`src/rtl/rv64i_pkg.sv`:
```
// Shared RV64I encodings and ALU operation set for the single-cycle datapath.
package rv64i_pkg;

  localparam int XLEN = 64;

  localparam logic [6:0] OPC_OP     = 7'b0110011;
  localparam logic [6:0] OPC_OP_IMM = 7'b0010011;
  localparam logic [6:0] OPC_LUI    = 7'b0110111;

  localparam logic [2:0] F3_ADD_SUB = 3'b000;
  localparam logic [2:0] F3_SLL     = 3'b001;
  localparam logic [2:0] F3_SLT     = 3'b010;
  localparam logic [2:0] F3_SLTU    = 3'b011;
  localparam logic [2:0] F3_XOR     = 3'b100;
  localparam logic [2:0] F3_SRL_SRA = 3'b101;
  localparam logic [2:0] F3_OR      = 3'b110;
  localparam logic [2:0] F3_AND     = 3'b111;

  localparam logic [6:0] F7_BASE = 7'b0000000;
  localparam logic [6:0] F7_ALT  = 7'b0100000;

  // Immediate shifts use a 6-bit shamt, so only instr[31:26] qualifies them.
  localparam logic [5:0] F6_SRL = 6'b000000;
  localparam logic [5:0] F6_SRA = 6'b010000;

  typedef enum logic [3:0] {
    ALU_ADD,
    ALU_SUB,
    ALU_SLL,
    ALU_SLT,
    ALU_SLTU,
    ALU_XOR,
    ALU_SRL,
    ALU_SRA,
    ALU_OR,
    ALU_AND,
    ALU_PASSB
  } alu_op_e;

endpackage

```
`src/rtl/regfile.sv`:
```
// 32 x XLEN integer register file: two combinational reads, one synchronous write.
module regfile
  import rv64i_pkg::*;
(
  input  logic            clk,
  input  logic            rst,
  input  logic [4:0]      rs1_addr,
  input  logic [4:0]      rs2_addr,
  input  logic [4:0]      rd_addr,
  input  logic            we,
  input  logic [XLEN-1:0] rd_data,
  output logic [XLEN-1:0] rs1_data,
  output logic [XLEN-1:0] rs2_data
);

  logic [XLEN-1:0] X [0:31];

  always_ff @(posedge clk) begin
    if (rst) begin
      for (int i = 0; i < 32; i++) X[i] <= '0;
    end else if (we && (rd_addr != 5'd0)) begin
      X[rd_addr] <= rd_data;
    end
  end

  // Reads see the pre-edge contents, so read-during-write returns the old value.
  assign rs1_data = (rs1_addr == 5'd0) ? '0 : X[rs1_addr];
  assign rs2_data = (rs2_addr == 5'd0) ? '0 : X[rs2_addr];

endmodule

```
`src/rtl/datapath.sv`:
```
// Single-cycle RV64I integer datapath: OP, OP-IMM and LUI, one instruction per clock.
module datapath #(
  parameter int XLEN    = 64,
  parameter int PC_STEP = 4
) (
  input  logic             clk,
  input  logic             rst,
  input  logic [31:0]      instruction,
  output logic [XLEN-1:0]  pc_out
);

  logic [6:0] opcode;
  logic [2:0] funct3;
  logic [6:0] funct7;
  logic [4:0] rs1, rs2, rd;

  assign opcode = instruction[6:0];
  assign rd     = instruction[11:7];
  assign funct3 = instruction[14:12];
  assign rs1    = instruction[19:15];
  assign rs2    = instruction[24:20];
  assign funct7 = instruction[31:25];

  logic [XLEN-1:0] pc;
  logic [XLEN-1:0] rs1_data, rs2_data, imm_val, alu_b, alu_y;
  logic [5:0]      shamt;
  logic            use_imm, reg_we;
  rv64i_pkg::alu_op_e alu_op;

  always_ff @(posedge clk) begin
    if (rst) pc <= '0;
    else     pc <= pc + XLEN'(PC_STEP);
  end

  assign pc_out = pc;

  always_comb begin
    alu_op  = rv64i_pkg::ALU_ADD;
    use_imm = 1'b0;
    reg_we  = 1'b0;
    case (opcode)
      rv64i_pkg::OPC_OP_IMM: begin
        use_imm = 1'b1;
        reg_we  = 1'b1;
        case (funct3)
          rv64i_pkg::F3_ADD_SUB: alu_op = rv64i_pkg::ALU_ADD;
          rv64i_pkg::F3_SLT:     alu_op = rv64i_pkg::ALU_SLT;
          rv64i_pkg::F3_SLTU:    alu_op = rv64i_pkg::ALU_SLTU;
          rv64i_pkg::F3_XOR:     alu_op = rv64i_pkg::ALU_XOR;
          rv64i_pkg::F3_OR:      alu_op = rv64i_pkg::ALU_OR;
          rv64i_pkg::F3_AND:     alu_op = rv64i_pkg::ALU_AND;
          rv64i_pkg::F3_SLL: begin
            alu_op = rv64i_pkg::ALU_SLL;
            reg_we = (instruction[31:26] == rv64i_pkg::F6_SRL);
          end
          default: begin
            if (instruction[31:26] == rv64i_pkg::F6_SRL)      alu_op = rv64i_pkg::ALU_SRL;
            else if (instruction[31:26] == rv64i_pkg::F6_SRA) alu_op = rv64i_pkg::ALU_SRA;
            else                                              reg_we = 1'b0;
          end
        endcase
      end
      rv64i_pkg::OPC_OP: begin
        reg_we = (funct7 == rv64i_pkg::F7_BASE);
        case (funct3)
          rv64i_pkg::F3_ADD_SUB: begin
            if (funct7 == rv64i_pkg::F7_ALT) begin
              alu_op = rv64i_pkg::ALU_SUB;
              reg_we = 1'b1;
            end else begin
              alu_op = rv64i_pkg::ALU_ADD;
            end
          end
          rv64i_pkg::F3_SRL_SRA: begin
            if (funct7 == rv64i_pkg::F7_ALT) begin
              alu_op = rv64i_pkg::ALU_SRA;
              reg_we = 1'b1;
            end else begin
              alu_op = rv64i_pkg::ALU_SRL;
            end
          end
          rv64i_pkg::F3_SLL:  alu_op = rv64i_pkg::ALU_SLL;
          rv64i_pkg::F3_SLT:  alu_op = rv64i_pkg::ALU_SLT;
          rv64i_pkg::F3_SLTU: alu_op = rv64i_pkg::ALU_SLTU;
          rv64i_pkg::F3_XOR:  alu_op = rv64i_pkg::ALU_XOR;
          rv64i_pkg::F3_OR:   alu_op = rv64i_pkg::ALU_OR;
          default:            alu_op = rv64i_pkg::ALU_AND;
        endcase
      end
      rv64i_pkg::OPC_LUI: begin
        use_imm = 1'b1;
        reg_we  = 1'b1;
        alu_op  = rv64i_pkg::ALU_PASSB;
      end
      default: reg_we = 1'b0;
    endcase
  end

  assign imm_val = (opcode == rv64i_pkg::OPC_LUI)
                 ? {{(XLEN-32){instruction[31]}}, instruction[31:12], 12'b0}
                 : {{(XLEN-12){instruction[31]}}, instruction[31:20]};

  assign alu_b = use_imm ? imm_val : rs2_data;
  // For immediate shifts alu_b[5:0] is instr[25:20]; for register shifts it is rs2[5:0].
  assign shamt = alu_b[5:0];

  always_comb begin
    alu_y = '0;
    case (alu_op)
      rv64i_pkg::ALU_ADD:   alu_y = rs1_data + alu_b;
      rv64i_pkg::ALU_SUB:   alu_y = rs1_data - alu_b;
      rv64i_pkg::ALU_SLL:   alu_y = rs1_data << shamt;
      rv64i_pkg::ALU_SLT:   alu_y = {{(XLEN-1){1'b0}}, ($signed(rs1_data) < $signed(alu_b))};
      rv64i_pkg::ALU_SLTU:  alu_y = {{(XLEN-1){1'b0}}, (rs1_data < alu_b)};
      rv64i_pkg::ALU_XOR:   alu_y = rs1_data ^ alu_b;
      rv64i_pkg::ALU_SRL:   alu_y = rs1_data >> shamt;
      rv64i_pkg::ALU_SRA:   alu_y = $signed(rs1_data) >>> shamt;
      rv64i_pkg::ALU_OR:    alu_y = rs1_data | alu_b;
      rv64i_pkg::ALU_AND:   alu_y = rs1_data & alu_b;
      rv64i_pkg::ALU_PASSB: alu_y = alu_b;
      default:              alu_y = '0;
    endcase
  end

  regfile REGFILE (
    .clk      (clk),
    .rst      (rst),
    .rs1_addr (rs1),
    .rs2_addr (rs2),
    .rd_addr  (rd),
    .we       (reg_we),
    .rd_data  (alu_y),
    .rs1_data (rs1_data),
    .rs2_data (rs2_data)
  );

endmodule

```
`config.mk`:
```
export PLATFORM = ihp-sg13g2
export DESIGN_NAME = datapath
export DESIGN_NICKNAME = d
export VERILOG_FILES = /design/src/rtl/rv64i_pkg.sv /design/src/rtl/regfile.sv /design/src/rtl/datapath.sv
export SDC_FILE = /design/constraint.sdc
export NUM_CORES = 1
export LEC_CHECK = 0
export ABC_AREA = 0
export BUFFER_PORTS_ARGS = -buffer_cell sg13g2_buf_2
export CAP_MARGIN = 20
export CELL_PAD_IN_SITES_DETAIL_PLACEMENT = 0
export CELL_PAD_IN_SITES_GLOBAL_PLACEMENT = 1
export CORE_MARGIN = 24
export CORE_UTILIZATION = 35
export CTS_CLUSTER_SIZE = 8
export DETAILED_ROUTE_END_ITERATION = 7
export PLACE_DENSITY_LB_ADDON = 0.1
export SYNTH_ARGS = -nofsm -noshare
export SYNTH_HDL_FRONTEND = slang
export SYNTH_SLANG_ARGS = --single-unit
```
`constraint.sdc`:
```
create_clock -name clk -period 1.9 [get_ports clk]
set_input_delay 0.38 -clock clk [delete_from_list [all_inputs] [get_ports clk]]
set_output_delay 0.38 -clock clk [all_outputs]
set_load 0.02 [all_outputs]
```
==> results.txt <==
----------------------------------------------------
[Status]
  Run status ... complete, but fails checks
  Failing checks ... fanout limit

[Detailed routing]
  Antenna Nets Post-Route ... 0
  Wirelength per Cell ... 21.9 µm
  Routed length on Metal4 ... ~32 µm
  Vias ... 2634
  Total Metal3 wirelength after detailed routing ... 5.13 mm
  TritonRoute pass-1 iters ... 4
  Post-detailed-routing wire length ... about 11 mm
  Sum of routed wire segments on Metal2 ... 5.86 mm
  First DRT Iteration DRCs ... 117
  Drt via density ... 5.23
  Residual DRC ... 0
  Uppermost routed layer ... Metal4

[Critical path]
  Class of the most critical setup path ... flip-flop to flip-flop
  Cells on worst reg2reg path ... 7
  Crit path launch type ... flip-flop
  Type of element capturing the critical path ... flip-flop
  Max Fanout on Critical Path ... 8
  Worst EP required ... between 2000 and 2500 ps
  Crit path arrival time ... around 1900 ps

[Floorplanning]
  Well tap count ... 0
  Floorplan die width ... 178 µm
  Standard cell core area ... 0.0162 mm²
  DIE AREA ... around 0.032 mm²
  Initial core utilization ... 36.7%
  I/O pin count ... 98
  Height of the die ... 178 µm
  Number of rows created at floorplan ... 33

[Timing]
  Hold Fails Final Rpt ... 0
  Ratio of final minimum period to clock period ... 87.9%
  Highest achievable clock rate ... 599 MHz
  Number of max-fanout violations in the final report ... 1
  Number of max-slew violations in the final report ... 0
  Worst Tran Pin Value ... between 300 and 400 ps
  Max-slew headroom at the worst pin ... 87.7%
  Setup TNS ... 0 ps
  Worst-case clock skew ... 2.90 ps
  Minimum clock period after layout ... 1670 ps
  Setup repair after global routing missed its margin ... false
  Setup-failing EPs final ... 0

[Flow run]
  Max-cap violations ... 0

[Placement]
  Routability congestion estimate ... approximately 0.48
  Standard cell area after detailed placement ... roughly 0.007 mm²
  IO buf count ... 63
  Hpwl dp ... 8.57 mm

[CTS]
  Total setup buffers inserted after CTS ... 0
  Clock transition at the registers of the reported paths ... 30 ps
  Number of levels in the clock H-tree ... 4
  CTS root buf ... sg13g2_buf_4
  Clock tree from TritonCTS ... built
  TritonCTS sink count ... 62
  Hold-fix buffers at CTS ... 0
  Number of buffers created by CTS ... 17
  Post-cts repair resize count ... 0
  Maximum number of buffers from clock root to sink ... 2
  Clock insertion delay at the later pin of the skew report ... ~330 ps

[GRT]
  Maximum number of pins on one net before global-route repair ... 17
  Grt ovf ... 0
  Number of antenna violations at the first check in global routing ... 0
  Wire length of the first global-routing pass ... 17.4 mm
  Vias in the first global route ... approximately 2700
  GRT Util Overall ... 4.91%

[Yosys]
  Synth Warn # ... 1
  Mean instance size in the synthesized netlist ... 17.1 µm²
  Sequential share of the synthesized area ... 51.0%
  Summed instance area of the synthesized netlist ... 0.00596 mm²
  Count of state elements after synthesis ... 62
  Number of instances in the synthesized netlist ... 349
  Post-synthesis cell type count ... 25

[Power and ir drop]
  Max rail drop VDD ... 5280 µV
  Power density over cell area ... 380 mW/mm²
  Leakage dissipation ... 574 nW

[Finish]
  Antenna cell count ... 0
  Area overhead of the layout relative to synthesis ... 24.9%
  Fraction of final layout cells sized beyond drive strength 1 ... approximately 17%
  Max FFs per register ... 62
  Net count of the finished layout ... 538
  Final non-filler cell area ... ~0.0074 mm²

[Hold path]
  Class of the worst hold path ... input port to flip-flop
  Hold depth ... 3

----------------------------------------------------
## where the power goes
| group | switching (mW) | total, mW | internal (mW) |
|---|---|---|---|
| sequential | 0.00493 | 1.78 | 1.77 |
| combinational | 0.0384 | 0.0502 | 0.0117 |
| clock | 0.364 | 1.00 | 0.636 |
| total | 0.408 | 2.83 | 2.42 |
## cell usage in the layout (no fill, tap or decap), drive strengths merged
| master | instances |
|---|---|
| buf | 112 |
| dfrbpq | 62 |
| tiehi | 62 |
| nor2 | 54 |
| nand4 | 22 |
| xor2 | 22 |
| nand3 | 21 |
| mux2 | 17 |
| nand2 | 16 |
| o21ai | 15 |
| a21oi | 15 |
| nor2b | 14 |
| or3 | 14 |
| inv | 13 |
| nor3 | 13 |
| nor4 | 11 |
| xnor2 | 7 |
| and4 | 5 |
| and2 | 5 |
| and3 | 2 |
| tielo | 2 |
## path summary, 6_finish.rpt
check / startpoint / end / slack, ps
setup / recovery: pc_out[13] / pc_out[63] / 230
hold / removal: rst / pc_out[51] / 320
setup reg to reg: pc_out[13] / pc_out[63] / 230
hold reg to reg: pc_out[36] / pc_out[36] / 330
## logic make-up after synthesis
| family | count (synthesis) | synth area share [%] |
|---|---|---|
| and+or+nand+nor | 177 | 27.8 |
| DFF | 62 | 51.0 |
| buffers and inverters | 32 | 4.14 |
| AOI/OAI and AO/OA | 30 | 4.57 |
| xor gates and xnor gates | 29 | 7.07 |
| muxes | 17 | 5.18 |
| other | 2 | 0.244 |
## metal layers
layer / global-route usage [%] / vias to the layer above
Metal1: - / 1502
Metal2: 11.7 / 1120
Metal3: 8.26 / 12
Metal4: 0 / 0
Metal5: 0 / -
## through the flow
| step | power [mW] | utilization [%] | worst slack [ps] | hold slack (ps) | cells |
|---|---|---|---|---|---|
| detailed placement | 1.84 | 43.3 | 144 | 322 | 484 |
| CTS | 2.86 | 45.8 | 125 | 309 | 503 |
| floorplan | 1.83 | - | 458 | 360 | 411 |
| global route | 2.93 | 45.8 | 14.6 | 302 | 504 |
| global placement | 1.84 | 43.3 | 146 | 314 | 484 |
| finish | 2.83 | 45.8 | 229 | 324 | 504 |
## critical path, stage by stage, from the launching register on
cell and delay [ps]:
sg13g2_dfrbpq_1 230, sg13g2_nand4_1 200, sg13g2_nor2_1 190, sg13g2_nand4_1 170, sg13g2_buf_1 180, sg13g2_buf_1 140, sg13g2_nor4_1 230, sg13g2_mux2_1 210
## cell usage after synthesis
library cell / instances / area (µm²)
sg13g2_buf_1: 16 / 116
sg13g2_nor2_1: 54 / 392
sg13g2_tiehi: 1 / 7.26
sg13g2_inv_1: 11 / 59.9
sg13g2_nor4_1: 8 / 87.1
sg13g2_nand2_1: 16 / 116
sg13g2_a21oi_1: 15 / 136
sg13g2_buf_4: 2 / 29.0
sg13g2_nor4_2: 3 / 65.3
sg13g2_nor3_1: 13 / 118
sg13g2_xnor2_1: 7 / 102
sg13g2_xor2_1: 22 / 319
sg13g2_tielo: 1 / 7.26
sg13g2_nor2b_1: 14 / 127
sg13g2_and3_1: 2 / 25.4
sg13g2_nand4_1: 22 / 240
sg13g2_and4_1: 5 / 72.6
sg13g2_buf_8: 1 / 23.6
sg13g2_and2_1: 5 / 45.4
sg13g2_nand3_1: 21 / 191
sg13g2_dfrbpq_1: 62 / 3040
sg13g2_or3_1: 14 / 178
sg13g2_buf_2: 2 / 18.1
sg13g2_o21ai_1: 15 / 136
sg13g2_mux2_1: 17 / 308
## layout make-up
| class | count | area [µm²] |
|---|---|---|
| fillers | 1004 | 8790 |
| flip-flops and latches | 62 | 3040 |
| multi-input cells | 253 | 2660 |
| repair buffers | 95 | 816 |
| tie cells | 64 | 464 |
| clock buffers | 17 | 392 |
| inverters | 11 | 59.9 |
| clock inverters | 2 | 10.9 |
(Power assumes the default switching activity.)
